<file path="config.mk">
export PLATFORM = asap7
export DESIGN_NAME = hp_result_buffer
export DESIGN_NICKNAME = d
export VERILOG_FILES = /design/src/rtl/fp_alu_pkg.sv /design/src/rtl/hp_result_fifo.sv /design/src/rtl/hp_result_buffer.sv
export SDC_FILE = /design/constraint.sdc
export NUM_CORES = 1
export LEC_CHECK = 0
export CAP_MARGIN = 30
export CORE_MARGIN = 2.5
export CORE_UTILIZATION = 40
export CORNER = TC
export DETAILED_ROUTE_END_ITERATION = 6
export DONT_BUFFER_PORTS = 1
export SYNTH_ARGS = -nofsm -noshare
export SYNTH_HDL_FRONTEND = slang
export SYNTH_SLANG_ARGS = --single-unit
</file>
<file path="constraint.sdc">
# times in ps, capacitances in fF
create_clock -name clk -period 678 [get_ports clk]
set_clock_uncertainty 20 [all_clocks]
set_input_delay 33.9 -clock clk [delete_from_list [all_inputs] [get_ports clk]]
set_output_delay 33.9 -clock clk [all_outputs]
set_load 1 [all_outputs]
</file>
<file path="src/rtl/fp_alu_pkg.sv">
// Shared definitions for the half-precision ALU datapath.
// Holds the result width, the adder exception-flag encoding and the sticky bit positions.
package fp_alu_pkg;

  localparam int HP_W = 16;

  localparam logic [1:0] FLG_NONE = 2'b00;
  localparam logic [1:0] FLG_OF   = 2'b01;
  localparam logic [1:0] FLG_UF   = 2'b10;
  localparam logic [1:0] FLG_INV  = 2'b11;

  localparam int STK_INV = 2;
  localparam int STK_OF  = 1;
  localparam int STK_UF  = 0;

endpackage

</file>
<file path="src/rtl/hp_result_fifo.sv">
// Show-ahead register FIFO with an occupancy counter.
// Storage has no reset; the read port is forced to zero whenever the FIFO is empty.
module hp_result_fifo #(
  parameter int W     = 18,
  parameter int DEPTH = 4
) (
  input  logic                       clk,
  input  logic                       rst_n,
  input  logic                       push,
  input  logic                       pop,
  input  logic [W-1:0]               wr_data,
  output logic [W-1:0]               rd_data,
  output logic [$clog2(DEPTH):0]     level,
  output logic                       empty,
  output logic                       full
);

  localparam int AW = $clog2(DEPTH);
  localparam int LW = AW + 1;
  localparam logic [LW-1:0] FULL_LVL = LW'(DEPTH);

  logic [W-1:0]  mem [DEPTH];
  logic [AW-1:0] wr_ptr;
  logic [AW-1:0] rd_ptr;
  logic          do_push;
  logic          do_pop;

  assign empty   = (level == '0);
  assign full    = (level == FULL_LVL);
  assign do_push = push & ~full;
  assign do_pop  = pop & ~empty;
  assign rd_data = empty ? '0 : mem[rd_ptr];

  always_ff @(posedge clk) begin
    if (do_push) mem[wr_ptr] <= wr_data;
  end

  // DEPTH is a power of two, so the pointers wrap by natural overflow.
  always_ff @(posedge clk or negedge rst_n) begin
    if (!rst_n) begin
      wr_ptr <= '0;
      rd_ptr <= '0;
      level  <= '0;
    end else begin
      if (do_push) wr_ptr <= wr_ptr + 1'b1;
      if (do_pop)  rd_ptr <= rd_ptr + 1'b1;
      case ({do_push, do_pop})
        2'b10:   level <= level + 1'b1;
        2'b01:   level <= level - 1'b1;
        default: level <= level;
      endcase
    end
  end

endmodule

</file>
<file path="src/rtl/hp_result_buffer.sv">
// Registered, back-pressurable result stage behind the half-precision adder.
// Buffers {sum, flag} results and accumulates sticky exception status and an event count.
module hp_result_buffer
  import fp_alu_pkg::*;
#(
  parameter int DEPTH = 4,
  parameter int CNT_W = 8
) (
  input  logic                   clk,
  input  logic                   rst_n,
  input  logic                   in_valid,
  output logic                   in_ready,
  input  logic [HP_W-1:0]        in_sum,
  input  logic [1:0]             in_flag,
  output logic                   out_valid,
  input  logic                   out_ready,
  output logic [HP_W-1:0]        out_sum,
  output logic [1:0]             out_flag,
  output logic [$clog2(DEPTH):0] level,
  output logic [2:0]             sticky,
  output logic [CNT_W-1:0]       exc_cnt,
  input  logic                   clr_sticky
);

  localparam logic [CNT_W-1:0] CNT_MAX = '1;

  logic             push;
  logic             pop;
  logic             fifo_empty;
  logic             fifo_full;
  logic [HP_W+1:0]  rd_data;
  logic [2:0]       sticky_nxt;
  logic [CNT_W-1:0] cnt_nxt;

  // in_ready comes only from the registered level, never from out_ready.
  assign in_ready  = ~fifo_full;
  assign out_valid = ~fifo_empty;
  assign push      = in_valid & in_ready;
  assign pop       = out_valid & out_ready;
  assign out_sum   = rd_data[HP_W+1:2];
  assign out_flag  = rd_data[1:0];

  hp_result_fifo #(
    .W     (HP_W + 2),
    .DEPTH (DEPTH)
  ) u_fifo (
    .clk     (clk),
    .rst_n   (rst_n),
    .push    (push),
    .pop     (pop),
    .wr_data ({in_sum, in_flag}),
    .rd_data (rd_data),
    .level   (level),
    .empty   (fifo_empty),
    .full    (fifo_full)
  );

  // Clear is applied first so a flagged push in the same cycle survives it.
  always_comb begin
    sticky_nxt = clr_sticky ? 3'b000 : sticky;
    cnt_nxt    = clr_sticky ? '0 : exc_cnt;
    if (push) begin
      case (in_flag)
        FLG_OF:  sticky_nxt[STK_OF]  = 1'b1;
        FLG_UF:  sticky_nxt[STK_UF]  = 1'b1;
        FLG_INV: sticky_nxt[STK_INV] = 1'b1;
        default: ;
      endcase
      if (in_flag != FLG_NONE && cnt_nxt != CNT_MAX) cnt_nxt = cnt_nxt + 1'b1;
    end
  end

  always_ff @(posedge clk or negedge rst_n) begin
    if (!rst_n) begin
      sticky  <= 3'b000;
      exc_cnt <= '0;
    end else begin
      sticky  <= sticky_nxt;
      exc_cnt <= cnt_nxt;
    end
  end

endmodule
</file>
==> run summary, run 1 <==
The flow ran to the end, and the final reports show no timing, DRC or antenna violations. The M2 usage came out at 11.79%. The max-capacitance violation count came out at 0. The post-route fraction of the period consumed by the critical path came out at 68.87%. Setup total negative slack on the finished layout was measured at 0 ps. The total routing usage reported by global routing is 5.542%. The later-pin clock latency in the skew report is 65 ps. Buffers added to address setup during post-CTS repair amount to 0. Once detail routing completed, the nets flagged for antenna violations numbered 0. The proportion of synthesized flip-flops having asynchronous set or reset came out at 20.00%. After detailed routing, the wire length on M2 is 574 um. The flip-flop and latch count after synthesis came out at 90. Derived from the worst setup path, the maximum achievable clock frequency is 2142 MHz. The maximum number of pins on one net before global-route repair is 73. The worst setup path is captured at a flop. The ratio of cells with drive above 1 in the final layout came out at 37.82%.

The number of hold violations in the final report is 0. Setup repair after global routing left no endpoint under its margin. In this run, CTS created clock tree buffers numbering 9.

The post-synthesis area per instance is 0.1255 um^2. 57 I/O pins were placed. The HPWL after detailed placement is 894.6 um. The number of hold-repair buffers added at the cts stage came out at 97. The number of standard cells in the final layout excluding fillers came out at 716. The leakage power total came out at 0.05898 uW.

The tree is rooted in a BUFx4_ASAP7_75t_R. In the post-synthesis netlist, the cell with the most instances is INVx1_ASAP7_75t_R. The warning count from the yosys run is 1.

Measured against its own limit, the worst slew margin works out to 39.32%. The maximum fanout along the worst path is 38. The post-detailed-route wirelength per cell came out at 2.046 um.

The worst setup path is of the flop to flop kind. Setup violations remaining at the end of the flow were counted as 0. The final wirelength is 1465 um.

The chip height came out at 17.78 um. In this run the power spent charging and discharging nets is 293.4 uW. The placeable core region is 158.3 um^2. The M3 track demand over resource is 11.06%. TritonCTS built the clock tree. In the post-synthesis netlist, the biggest area contributors are DFFHQNx1_ASAP7_75t_R, DFFASRHQNx1_ASAP7_75t_R, AND3x1_ASAP7_75t_R, OA211x2_ASAP7_75t_R, OA21x2_ASAP7_75t_R. The final weighted congestion in routability-driven placement is 0.5320.

The max-slew violation total from the final report came out at 0. The remaining global-route overflow came out at 0. The worst endpoint required time came out at 714 ps. The final route contains 4849 vias.

Data arrives at the worst endpoint at 503 ps. The total placed cells including tap cells is 595. The net count of the finished layout is 642. The via count of the first global-routing pass is 4408.

The area of the die is 316.3 um^2. The min-delay analysis places its worst path in the category primary input to flop. The initial cell density of the core is 41.30%.

The worst ir drop on vdd came out at 2.728 mV. STA classifies the critical path startpoint as a flop. Counting along the longest clock path gives a buffer depth of 2. The leading register cell type out of synthesis is DFFHQNx1_ASAP7_75t_R. The proportion of synthesized chip area in sequential cells is 42.55%. The worst-margin pin slew is 194.2 ps. In this run, the number of DRC markers left after iteration 0 of detailed routing was 178. The worst setup slack after placement came out at 237.9 ps. The row count came out at 46. Port buffering added 0 buffers.

The overall power after layout is 809.2 uW. The cell area after synthesis came out at 65.38 um^2. The most heavily used metal layer in global routing is M2. For this run, the detailed router's first-pass iteration total came to 4. Detailed routing placed a total of 707 um of wire on M3. In the detailed route, the total length drawn on M4 is 151 um. Ranked by instance count, the synthesized netlist is headed by INVx1_ASAP7_75t_R, DFFHQNx1_ASAP7_75t_R, AND3x1_ASAP7_75t_R.

The worst path setup slack after routing came out at 211.0 ps. The internal power component is 515.7 uW. The largest total area in the synthesized netlist belongs to DFFHQNx1_ASAP7_75t_R. Registers are responsible for 39.9% of the overall power. The maximum level of the CTS H-tree came out at 3. The gate count after technology mapping came out at 521. In this run switching power makes up 36.25% of total power.

The global-route wire length before repair is 2270 um. The clock power share came out at 11.6%. The time the worst path needs with I/O delays and setup is 467.0 ps. The per-cell via count in the routed design is 6.772.

The clock transition at the register clock pins on the worst setup and hold paths after CTS is 26 ps. The total power per unit cell area came out at 10750 nW/um^2. The DRC violation count after routing is 0.

0 antenna diodes ended up in the layout. After synthesis, the netlist uses 30 different library cells. The die width is 17.78 um. The count of clock tree sinks is 90. The area share of the leading cell type in the synthesized netlist is 32.11%. The area added between synthesis and finish is 15.12%. The M4 global-route usage is 3.051%. The combinational cell fraction of total power is 48.5%. In this run, post-CTS repair resized a total of 0 instances.
-- cells by family (layout without fill, tap and decap cells) --
family / after synthesis / in the layout / share of synthesized area, %
xor+xnor: 9 / 9 / 2.208
compound gates: 149 / 149 / 23.73
other cells: 1 / 18 / 0.06690
flops: 90 / 90 / 42.55
simple gates: 143 / 143 / 20.25
buf+inv: 129 / 215 / 11.20
-- path summary, 6_finish.rpt --
kind,startpoint,end,slack [ps],cells past startpoint
setup / recovery,u_fifo.wr_ptr[0]$_DFFE_PN0P_,u_fifo.mem[0][8]$_DFFE_PP_,211,4
hold / removal,in_sum[12],u_fifo.mem[2][14]$_DFFE_PP_,3,4
setup reg to reg,u_fifo.wr_ptr[0]$_DFFE_PN0P_,u_fifo.mem[0][8]$_DFFE_PP_,211,4
hold reg to reg,u_fifo.mem[0][0]$_DFFE_PP_,u_fifo.mem[0][0]$_DFFE_PP_,34,1
max in group asynchronous,rst_n,sticky[0]$_DFF_PN0_,595,5
min in group asynchronous,rst_n,exc_cnt[7]$_DFF_PN0_,13,5
-- metal layers --
layer	share of wire (%)	up-vias
M7	0	-
M6	0	0
M5	2.2	0
M4	10	34
M3	48	245
M2	39	2640
M1	-	1930
-- power groups by stage --
stage	clock [uW]	combinational (uW)	sequential, uW
global route	99.3	416	328
finish	93.7	392	323
detailed placement	0	361	331
floorplan	0	352	315
CTS	94.9	392	324
global placement	0	359	330
-- cells in the final DEF (no fill, tap or decap), types with 2 or more instances in the layout --
cell | synthesis | layout
AND3x1_ASAP7_75t_R | 57 | 57
AO21x1_ASAP7_75t_R | 39 | 39
AO21x2_ASAP7_75t_R | 16 | 16
AO32x1_ASAP7_75t_R | 3 | 3
AOI21x1_ASAP7_75t_R | 7 | 7
BUFx2_ASAP7_75t_R | 26 | 105
BUFx3_ASAP7_75t_R | 3 | 2
BUFx4_ASAP7_75t_R | 0 | 9
BUFx4f_ASAP7_75t_R | 1 | 2
DFFASRHQNx1_ASAP7_75t_R | 18 | 18
DFFHQNx1_ASAP7_75t_R | 72 | 72
INVx1_ASAP7_75t_R | 92 | 92
INVx3_ASAP7_75t_R | 0 | 2
NAND2x1_ASAP7_75t_R | 38 | 38
NAND2x2_ASAP7_75t_R | 3 | 3
NOR2x1_ASAP7_75t_R | 6 | 6
OA211x2_ASAP7_75t_R | 38 | 38
OA21x2_ASAP7_75t_R | 42 | 42
OAI21x1_ASAP7_75t_R | 3 | 3
OR2x2_ASAP7_75t_R | 2 | 2
OR3x1_ASAP7_75t_R | 8 | 8
OR4x1_ASAP7_75t_R | 22 | 22
OR5x1_ASAP7_75t_R | 2 | 2
TIEHIx1_ASAP7_75t_R | 1 | 18
XNOR2x2_ASAP7_75t_R | 9 | 9
-- final cells by class --
class / instances / area, um^2
Inverter: 92 / 4.024
Multi-Input combinational cell: 301 / 30.20
Clock inverter: 3 / 0.2479
Timing Repair Buffer: 107 / 8.077
Tap cell: 92 / 2.683
Clock buffer: 13 / 1.429
Sequential cell: 90 / 27.82
Tie cell: 18 / 0.7873
Fill cell: 826 / 83.02
-- flip-flops by register name (all words and copies together) (netlist names) --
signal,flops
u_fifo.mem,72
exc_cnt,8
sticky,3
u_fifo.level,3
u_fifo.rd_ptr,2
u_fifo.wr_ptr,2
-- critical path, stage by stage, from the launching register on --
cell and delay, ps:
DFFASRHQNx1_ASAP7_75t_R 125, OA211x2_ASAP7_75t_R 125, NAND2x1_ASAP7_75t_R 109, OA21x2_ASAP7_75t_R 45, BUFx2_ASAP7_75t_R 18
-- metrics by stage --
step                hold slack, ps  cell area (um^2)  utilization (%)
floorplan                   -7.263             66.12                -
global placement            -6.662             65.68            41.50
detailed placement          -6.672             65.68            41.50
CTS                        0.01810             74.43            47.02
global route                0.8920             75.26            47.55
finish                       2.997             75.26            47.55
(Power assumes the default switching activity.)
==> run 2, diff against run 1 <==
==> constraint.sdc (replaced) <==
# times in ps, capacitances in fF
create_clock -name clk -period 390 [get_ports clk]
set_clock_uncertainty 20 [all_clocks]
set_input_delay 19.5 -clock clk [delete_from_list [all_inputs] [get_ports clk]]
set_output_delay 19.5 -clock clk [all_outputs]
set_load 1 [all_outputs]
==> run 2 against run 1 <==
Effect of this change:
- count of clock-buffer cells in the layout rose by 2
- fmax rose by 27%
- utilization up 0.99 points
- combinational power rose by 82%
- final cell count increased by 2.1%
- register-to-register slack got worse by 190 ps
- sequential share of layout area decreased by 0.76 points
- sequential cell count did not move
- die area unchanged
- global-route usage up 0.29 points
- first-iteration DRC count down 8.4%
- routed wire length increased by 5.3%
- critical endpoint unchanged
- highest routed layer unchanged
==> run summary, run 2 (synthesis results as in run 1) <==
The clock transition at the register clock pins on the worst setup and hold paths after CTS came out at 27 ps. The post-detailed-route wirelength per cell is 2.109 um. The max-slew violation total from the final report came out at 0. The worst setup path is launched from a flop. The flow ran to the end, and the final reports show no timing, DRC or antenna violations. The remaining global-route overflow came out at 0. 0 antenna diodes ended up in the layout. The placeable core region is 158.3 um^2. The final-layout setup total negative slack is 0 ps. The critical path data arrival time came out at 401 ps. STA classifies the critical path endpoint as a flop. The design draws 1455 uW. Of the total power, the clock network draws 13.9%. The critical path is of the flop to flop type.

The signal on the critical path passes through NAND2x2 -> OA211x2 -> NAND2x1 -> OA21x2 -> BUFx2. In the final routing, the length of wire on M2 measures 584 um. The initial cell density of the core is 41.30%.

After layout, the worst setup slack is 23.16 ps. The worst max-slew margin expressed relative to the limit is 51.10%. The H-tree was split into 3 levels.

The worst ir drop on vdd is 5.423 mV. The instance area at placement came out at 66.35 um^2. The M4 global-route usage came out at 2.844%. The via count of the first global-routing pass is 4676.

The total of endpoints with negative setup slack in the final report came out at 0. The combinational cell fraction of total power came out at 49.0%. The M4 routed wirelength came out at 172 um. The number of buffers created by CTS came out at 9. The M3 track demand over resource is 12.01%. The final wirelength is 1542 um. The total routing usage reported by global routing came out at 5.830%. The fmax came out at 2726 MHz. The critical path's largest stage delay came out at 86 ps. At the placement stage, the worst setup path has a slack of 46.72 ps.

Cells fill 48.54% of the core in the end. Once detail routing completed, the nets flagged for antenna violations numbered 0. The violation count after the first detailed-route iteration is 163. The maximum number of pins on one net before global-route repair came out at 57. After global routing, the most crowded layer is M2. The maximum fanout along the worst path came out at 20.

57 I/O pins were placed. In the final layout, the registers with the most flip-flops are u_fifo.mem x72, exc_cnt x8. The count of fill cells added during filler insertion came out at 857. The switching part of the total came out at 35.50%. The max-capacitance violation count is 0. The routed length on M3 is 748 um.

The row count is 46. The chip height is 17.78 um. The finished layout cell area is 76.84 um^2.

For the pin with the worst max-slew slack, the measured transition is 156.5 ps. The worst endpoint required time is 425 ps. The final weighted congestion in routability-driven placement came out at 0.5380. The min-delay analysis places its worst path in the category primary input to flop.

For this run, design rule violations remaining after detail routing come to 0. The number of hold violations in the final report came out at 0. The internal portion of the total power is 938.2 uW. The HPWL after detailed placement came out at 938.4 um. The register with the most flip-flops in the final layout is u_fifo.mem. Setup repair after global routing left no endpoint under its margin. The die width came out at 17.78 um. The number of I/O port buffers is 0.

The later-pin clock latency in the skew report came out at 66 ps. The first global-routing pass estimated 2378 um of wire. The buffer depth of the longest clock path came out at 2. The count of nets after finishing is 657.

The sequential cell fraction of total power is 37.2%. For the finished layout, the period the worst path requires is 366.8 ps. Global routing used 12.13% of the available M2 tracks. The CTS tree is done.

The total net switching power is 516.5 uW. In this run the static leakage power is 0.06113 uW. The ratio of cells with drive above 1 in the final layout is 39.28%.

The per-cell via count in the routed design is 6.729. The number of iterations in the first detailed-routing pass is 4. The flip-flop count of the largest register after layout came out at 72.

The post-route fraction of the period consumed by the critical path came out at 94.06%. Among all stages on the critical path, the largest delay is contributed by NAND2x1_ASAP7_75t_R. The library cells used most frequently in the layout, excluding fill and tap cells, are BUFx2_ASAP7_75t_R, INVx1_ASAP7_75t_R, DFFHQNx1_ASAP7_75t_R, AND3x1_ASAP7_75t_R, OA21x2_ASAP7_75t_R.

The area of the die came out at 316.3 um^2. Power spread over the standard cell area amounts to 18930 nW/um^2. The final route contains 4919 vias. The commonest non-fill, non-tap cell in the layout is BUFx2_ASAP7_75t_R. The count of clock tree sinks came out at 90.

The area added between synthesis and finish is 17.53%. The tree is rooted in a BUFx4_ASAP7_75t_R.
[run 2: power by group through the flow]
| stage | registers, uW | logic, uW | clock network (uW) |
|---|---|---|---|
| 3_5_place_dp | 553 | 660 | 0 |
| 4_1_cts | 541 | 717 | 204 |
| 6_report | 541 | 712 | 202 |
| 3_3_place_gp | 553 | 655 | 0 |
| 2_1_floorplan | 548 | 612 | 0 |
| 5_1_grt | 547 | 753 | 211 |
[run 2: through the flow]
stage                     hold slack, ps  instances
after floorplan                   -21.66        538
after global placement            -21.09        602
after detailed placement          -21.06        602
after CTS                         0.7491        730
after global routing              0.6466        731
final                              4.147        731
[run 2: metal layers]
layer / share of wire (%) / vias to the layer above
M1: - / 1960
M2: 38 / 2639
M3: 49 / 278
M4: 11 / 42
M5: 2.3 / 0
M6: 0 / 0
M7: 0 / -
[run 2: final timing paths]
| kind | start | to | slack [ps] | depth (start not counted) |
|---|---|---|---|---|
| min in group asynchronous | rst_n | exc_cnt[4]$_DFF_PN0_ | 18 | 6 |
| hold reg to reg | u_fifo.mem[0][0]$_DFFE_PP_ | u_fifo.mem[0][0]$_DFFE_PP_ | 35 | 1 |
| max in group asynchronous | rst_n | u_fifo.wr_ptr[0]$_DFFE_PN0P_ | 305 | 6 |
| setup / recovery | u_fifo.level[0]$_DFFE_PN0P_ | u_fifo.mem[0][8]$_DFFE_PP_ | 23 | 5 |
| setup reg to reg | u_fifo.level[0]$_DFFE_PN0P_ | u_fifo.mem[0][8]$_DFFE_PP_ | 23 | 5 |
| hold / removal | in_sum[5] | u_fifo.mem[0][7]$_DFFE_PP_ | 4 | 5 |
[run 2: critical path: cells and delay by family, from the launching register on]
kind / cells / cell delay, ps
AO/OA/AOI/OAI: 2 / 110
buffers and inverters: 1 / 18
flip-flops: 1 / 85
AND/OR/NAND/NOR: 2 / 115
[run 2: repair_timing]
item	4_1_cts	5_1_grt
setup buffers	0	0
hold buffers	112	1
resized for setup	0	0
hold endpoints to repair	107	2
[run 2: final cells by class]
cell class | instances | area, um^2 | area share (%)
clock inverter | 1 | 0.1166 | 0.1518
tap | 92 | 2.683 | 3.491
inverter | 92 | 4.024 | 5.237
tie | 18 | 0.7873 | 1.025
clock buffer | 15 | 2.129 | 2.770
multi-input combinational | 301 | 30.20 | 39.30
timing repair buffer | 122 | 9.083 | 11.82
sequential | 90 | 27.82 | 36.20
==> run 3, diff against run 2 <==
--- a/config.mk
+++ b/config.mk
@@ -5,6 +5,7 @@
 export SDC_FILE = /design/constraint.sdc
 export NUM_CORES = 1
 export LEC_CHECK = 0
+export ABC_AREA = 1
 export CAP_MARGIN = 30
 export CORE_MARGIN = 2.5
 export CORE_UTILIZATION = 40
==> run 3 against run 2 <==
Effect of this change:
- utilization increased by 2.1 points
- hold slack got worse by 1.6 ps
- critical endpoint is now u_fifo.mem[2][8]$_DFFE_PP_
- register-to-register slack got worse by 4 ps
==> run summary, run 3 <==
The number of I/O port buffers is 0. The post-route fraction of the period consumed by the critical path is 95.12%. The post-detailed-route wirelength per cell came out at 1.923 um. The total net switching power is 530.5 uW. The later-pin clock latency in the skew report is 65 ps.

After synthesis, the cell types taking the most area are DFFHQNx1_ASAP7_75t_R, NAND2x1_ASAP7_75t_R, DFFASRHQNx1_ASAP7_75t_R, AO21x1_ASAP7_75t_R, OAI21x1_ASAP7_75t_R. Summed over all layers, the global routing overflow is 0. Summing all non-filler instances in the final layout gives an area of 76.40 um^2. Relative to the synthesized area, the layout overhead comes to 22.26%. The register with the most flip-flops in the layout has 72 of them.

Using the TritonRoute via totals, the vias-per-cell ratio works out to 6.278. The share of total power dissipated in combinational logic is 48.2%. The startpoint identified for the worst register-to-register timing path is u_fifo.level[0]$_DFFE_PN0P_.

The register ranked first by flip-flop count is u_fifo.mem. The final weighted congestion in routability-driven placement came out at 0.5152. The commonest non-fill, non-tap cell in the layout is BUFx2_ASAP7_75t_R. The area share of the leading cell type in the synthesized netlist came out at 33.60%. The final wirelength is 1342 um. Along the worst path, the maximum fanout reaches 18.

The internal power component is 908.3 uW. The first routing iteration left 39 violations. The first detailed-routing pass took 4 iterations. For this design, the sink count on the clock tree is 90. The final-layout setup total negative slack came out at 0 ps.

The worst ir drop on vdd is 3.480 mV. The distinct cell type count of the synthesized netlist came out at 28. The proportion of synthesized flip-flops having asynchronous set or reset came out at 20.00%.

The startpoint type of the worst setup path is a flop. The tree is rooted in a BUFx4_ASAP7_75t_R. The flip-flop and latch count after synthesis is 90.

The die covers 306.2 um^2. Once the floorplan was initialized, standard cells occupied 41.41% of the core. Across all register-to-register paths, the minimum setup slack is 19 ps.

The commonest cells after synthesis are NAND2x1_ASAP7_75t_R, AO21x1_ASAP7_75t_R, DFFHQNx1_ASAP7_75t_R. The proportion of synthesized chip area in sequential cells is 44.52%. The global-route wire length before repair is 2074 um.

The detail route stage leaves a number of antenna-violating nets equal to 0. In this run, flip-flops and latches consume 40.2% of the power. Leaving out fill and tap cells, the most frequent cells in the layout are BUFx2_ASAP7_75t_R, NAND2x1_ASAP7_75t_R, AO21x1_ASAP7_75t_R, DFFHQNx1_ASAP7_75t_R, OAI21x1_ASAP7_75t_R.

The worst max-slew margin expressed relative to the limit is 53.07%. Global routing consumed, over all layers together, 5.305% of the routing resources. The number of hold violations in the final report came out at 0. The total of endpoints with negative setup slack in the final report is 0. The leakage power total came out at 0.06046 uW.

Summing every instance area after synthesis gives 62.49 um^2. The row count came out at 45. Pin placement for this block handled 57 I/O pins. In this run the mean area of a mapped cell was 0.1389 um^2. The switching part of the total came out at 36.87%. The number of buffers created by CTS came out at 9.

Detailed placement ended at an HPWL of 850.8 um. In the final layout, the registers with the most flip-flops are u_fifo.mem x72, exc_cnt x8. The gate count after technology mapping came out at 450. The max-slew violation total from the final report was 0.

The run finished with clean final reports. The worst-margin pin slew is 150.2 ps. The cell at the slowest stage of the critical path is DFFASRHQNx1_ASAP7_75t_R. Once the clock tree was built, the setup fixing pass inserted 0 buffers. The signal on the critical path passes through NAND2x2 -> OAI21x1 -> BUFx2 -> INVx3 -> NAND2x2 -> NOR2x2 -> BUFx6f -> NAND2x1 -> BUFx2 -> OAI21x1 -> BUFx2.

The leading register cell type out of synthesis is DFFHQNx1_ASAP7_75t_R. The buffer depth of the longest clock path is 2. Timing would allow up to 2696 MHz. Tracing the worst setup path back leads to its startpoint at u_fifo.level[0]$_DFFE_PN0P_. The instance area at placement is 64.47 um^2. The worst endpoint required time is 424 ps. The critical path data arrival time came out at 405 ps. Setup repair after global routing left no endpoint under its margin. In this run the worst hold path is classified as primary input to asynchronous set/reset pin. The clock power share came out at 11.6%. The tool flagged a number of max-cap violations equal to 0. The placeable core region is 150.9 um^2. On the worst path, the slowest cell contributes a delay of 82 ps. The die is 17.50 um wide. The chip height came out at 17.50 um. The largest total area in the synthesized netlist belongs to DFFHQNx1_ASAP7_75t_R.

The total number of vias is 4382. The most common cell in the synthesized netlist is NAND2x1_ASAP7_75t_R. TritonCTS built the clock tree. The count of inserted antenna diode cells is 0. The maximum level of the CTS H-tree is 3. The worst setup path is of the flop to flop kind. The count of nets after finishing is 627. The most used cell along the critical path is BUFx2_ASAP7_75t_R.

The via count of the first global-routing pass came out at 4081. For this run, the number of Yosys warnings is 1. Clock-pin slew was measured on the worst setup and hold paths at 27 ps. Counting I/O delays and the setup requirement, the final critical path takes 371.0 ps. The worst setup path is captured at a flop.

For this design the ratio of total power to cell area is 18830 nW/um^2. The DRC violation count after routing came out at 0. The maximum number of pins on one net before global-route repair is 37. In the final layout, the share of cells above drive strength 1 is 37.17%.
-- run 3: metal layers --
layer  track usage (%)  vias to the layer above  part of all wire [%]  wire length (um)
M7                   0                        -                     0                 0
M6                   0                        0                     0                 0
M5               1.675                        0                   3.1                41
M4               2.281                       43                   9.5               127
M3               10.07                      173                    47               630
M2               11.85                     2384                    40               543
M1                   -                     1782                     -                 -
-- run 3: layout make-up --
class,instances,area (um^2)
flip-flops and latches,90,27.82
well taps,90,2.624
clock buffers,13,1.575
clock inverters,2,0.1458
tie cells,18,0.7873
inverters,27,1.225
fillers,809,74.50
repair buffers,152,11.37
multi-input cells,306,30.85
-- run 3: worst paths after layout --
kind                                                     to  cells past startpoint
worst min register to register   u_fifo.mem[0][9]$_DFFE_PP_                      1
worst min-delay path            u_fifo.level[2]$_DFFE_PN0P_                      5
min in group clk                        sticky[2]$_DFF_PN0_                      4
worst max register to register   u_fifo.mem[2][8]$_DFFE_PP_                     11
max in group asynchronous               sticky[1]$_DFF_PN0_                      5
worst max-delay path             u_fifo.mem[2][8]$_DFFE_PP_                     11
-- run 3: logic make-up (layout without fill, tap and decap cells) --
group           Yosys count  in the layout  synth area share (%)
buf+inv                  53            194                 6.043
other cells               1             18               0.07000
xor+xnor                  9              9                 2.310
flops                    90             90                 44.52
simple gates            122            122                 18.55
compound gates          175            175                 28.51
-- run 3: what timing repair did --
action | in CTS | in global routing
hold endpoints to repair | 108 | 46
hold buffers | 113 | 27
resized for setup | 0 | 0
-- run 3: power by group through the flow --
stage / combinational (uW) / clock (uW) / sequential, uW
floorplan: 571 / 0 / 581
global placement: 618 / 0 / 589
detailed placement: 624 / 0 / 590
CTS: 692 / 170 / 578
global route: 739 / 177 / 586
finish: 693 / 167 / 578
-- run 3: worst max-delay path, delay by kind of cell, from the launching register on --
family,cells,cell delay (ps)
buffers and inverters,5,134
DFF,1,82
AOI/OAI and AO/OA,2,24
and+or+nand+nor,4,91
-- run 3: through the flow --
| step | setup WS, ps | cells | utilization [%] | total power [uW] | hold slack (ps) |
|---|---|---|---|---|---|
| after detailed placement | 62.64 | 543 | 42.72 | 1214 | -20.87 |
| final | 19.03 | 698 | 50.63 | 1439 | 2.533 |
| after global routing | 3.730 | 698 | 50.63 | 1503 | 1.588 |
| after global placement | 68.95 | 543 | 42.72 | 1207 | -21.06 |
| after floorplan | 88.24 | 467 | - | 1152 | -21.66 |
| after CTS | 26.05 | 671 | 49.32 | 1440 | -43.77 |
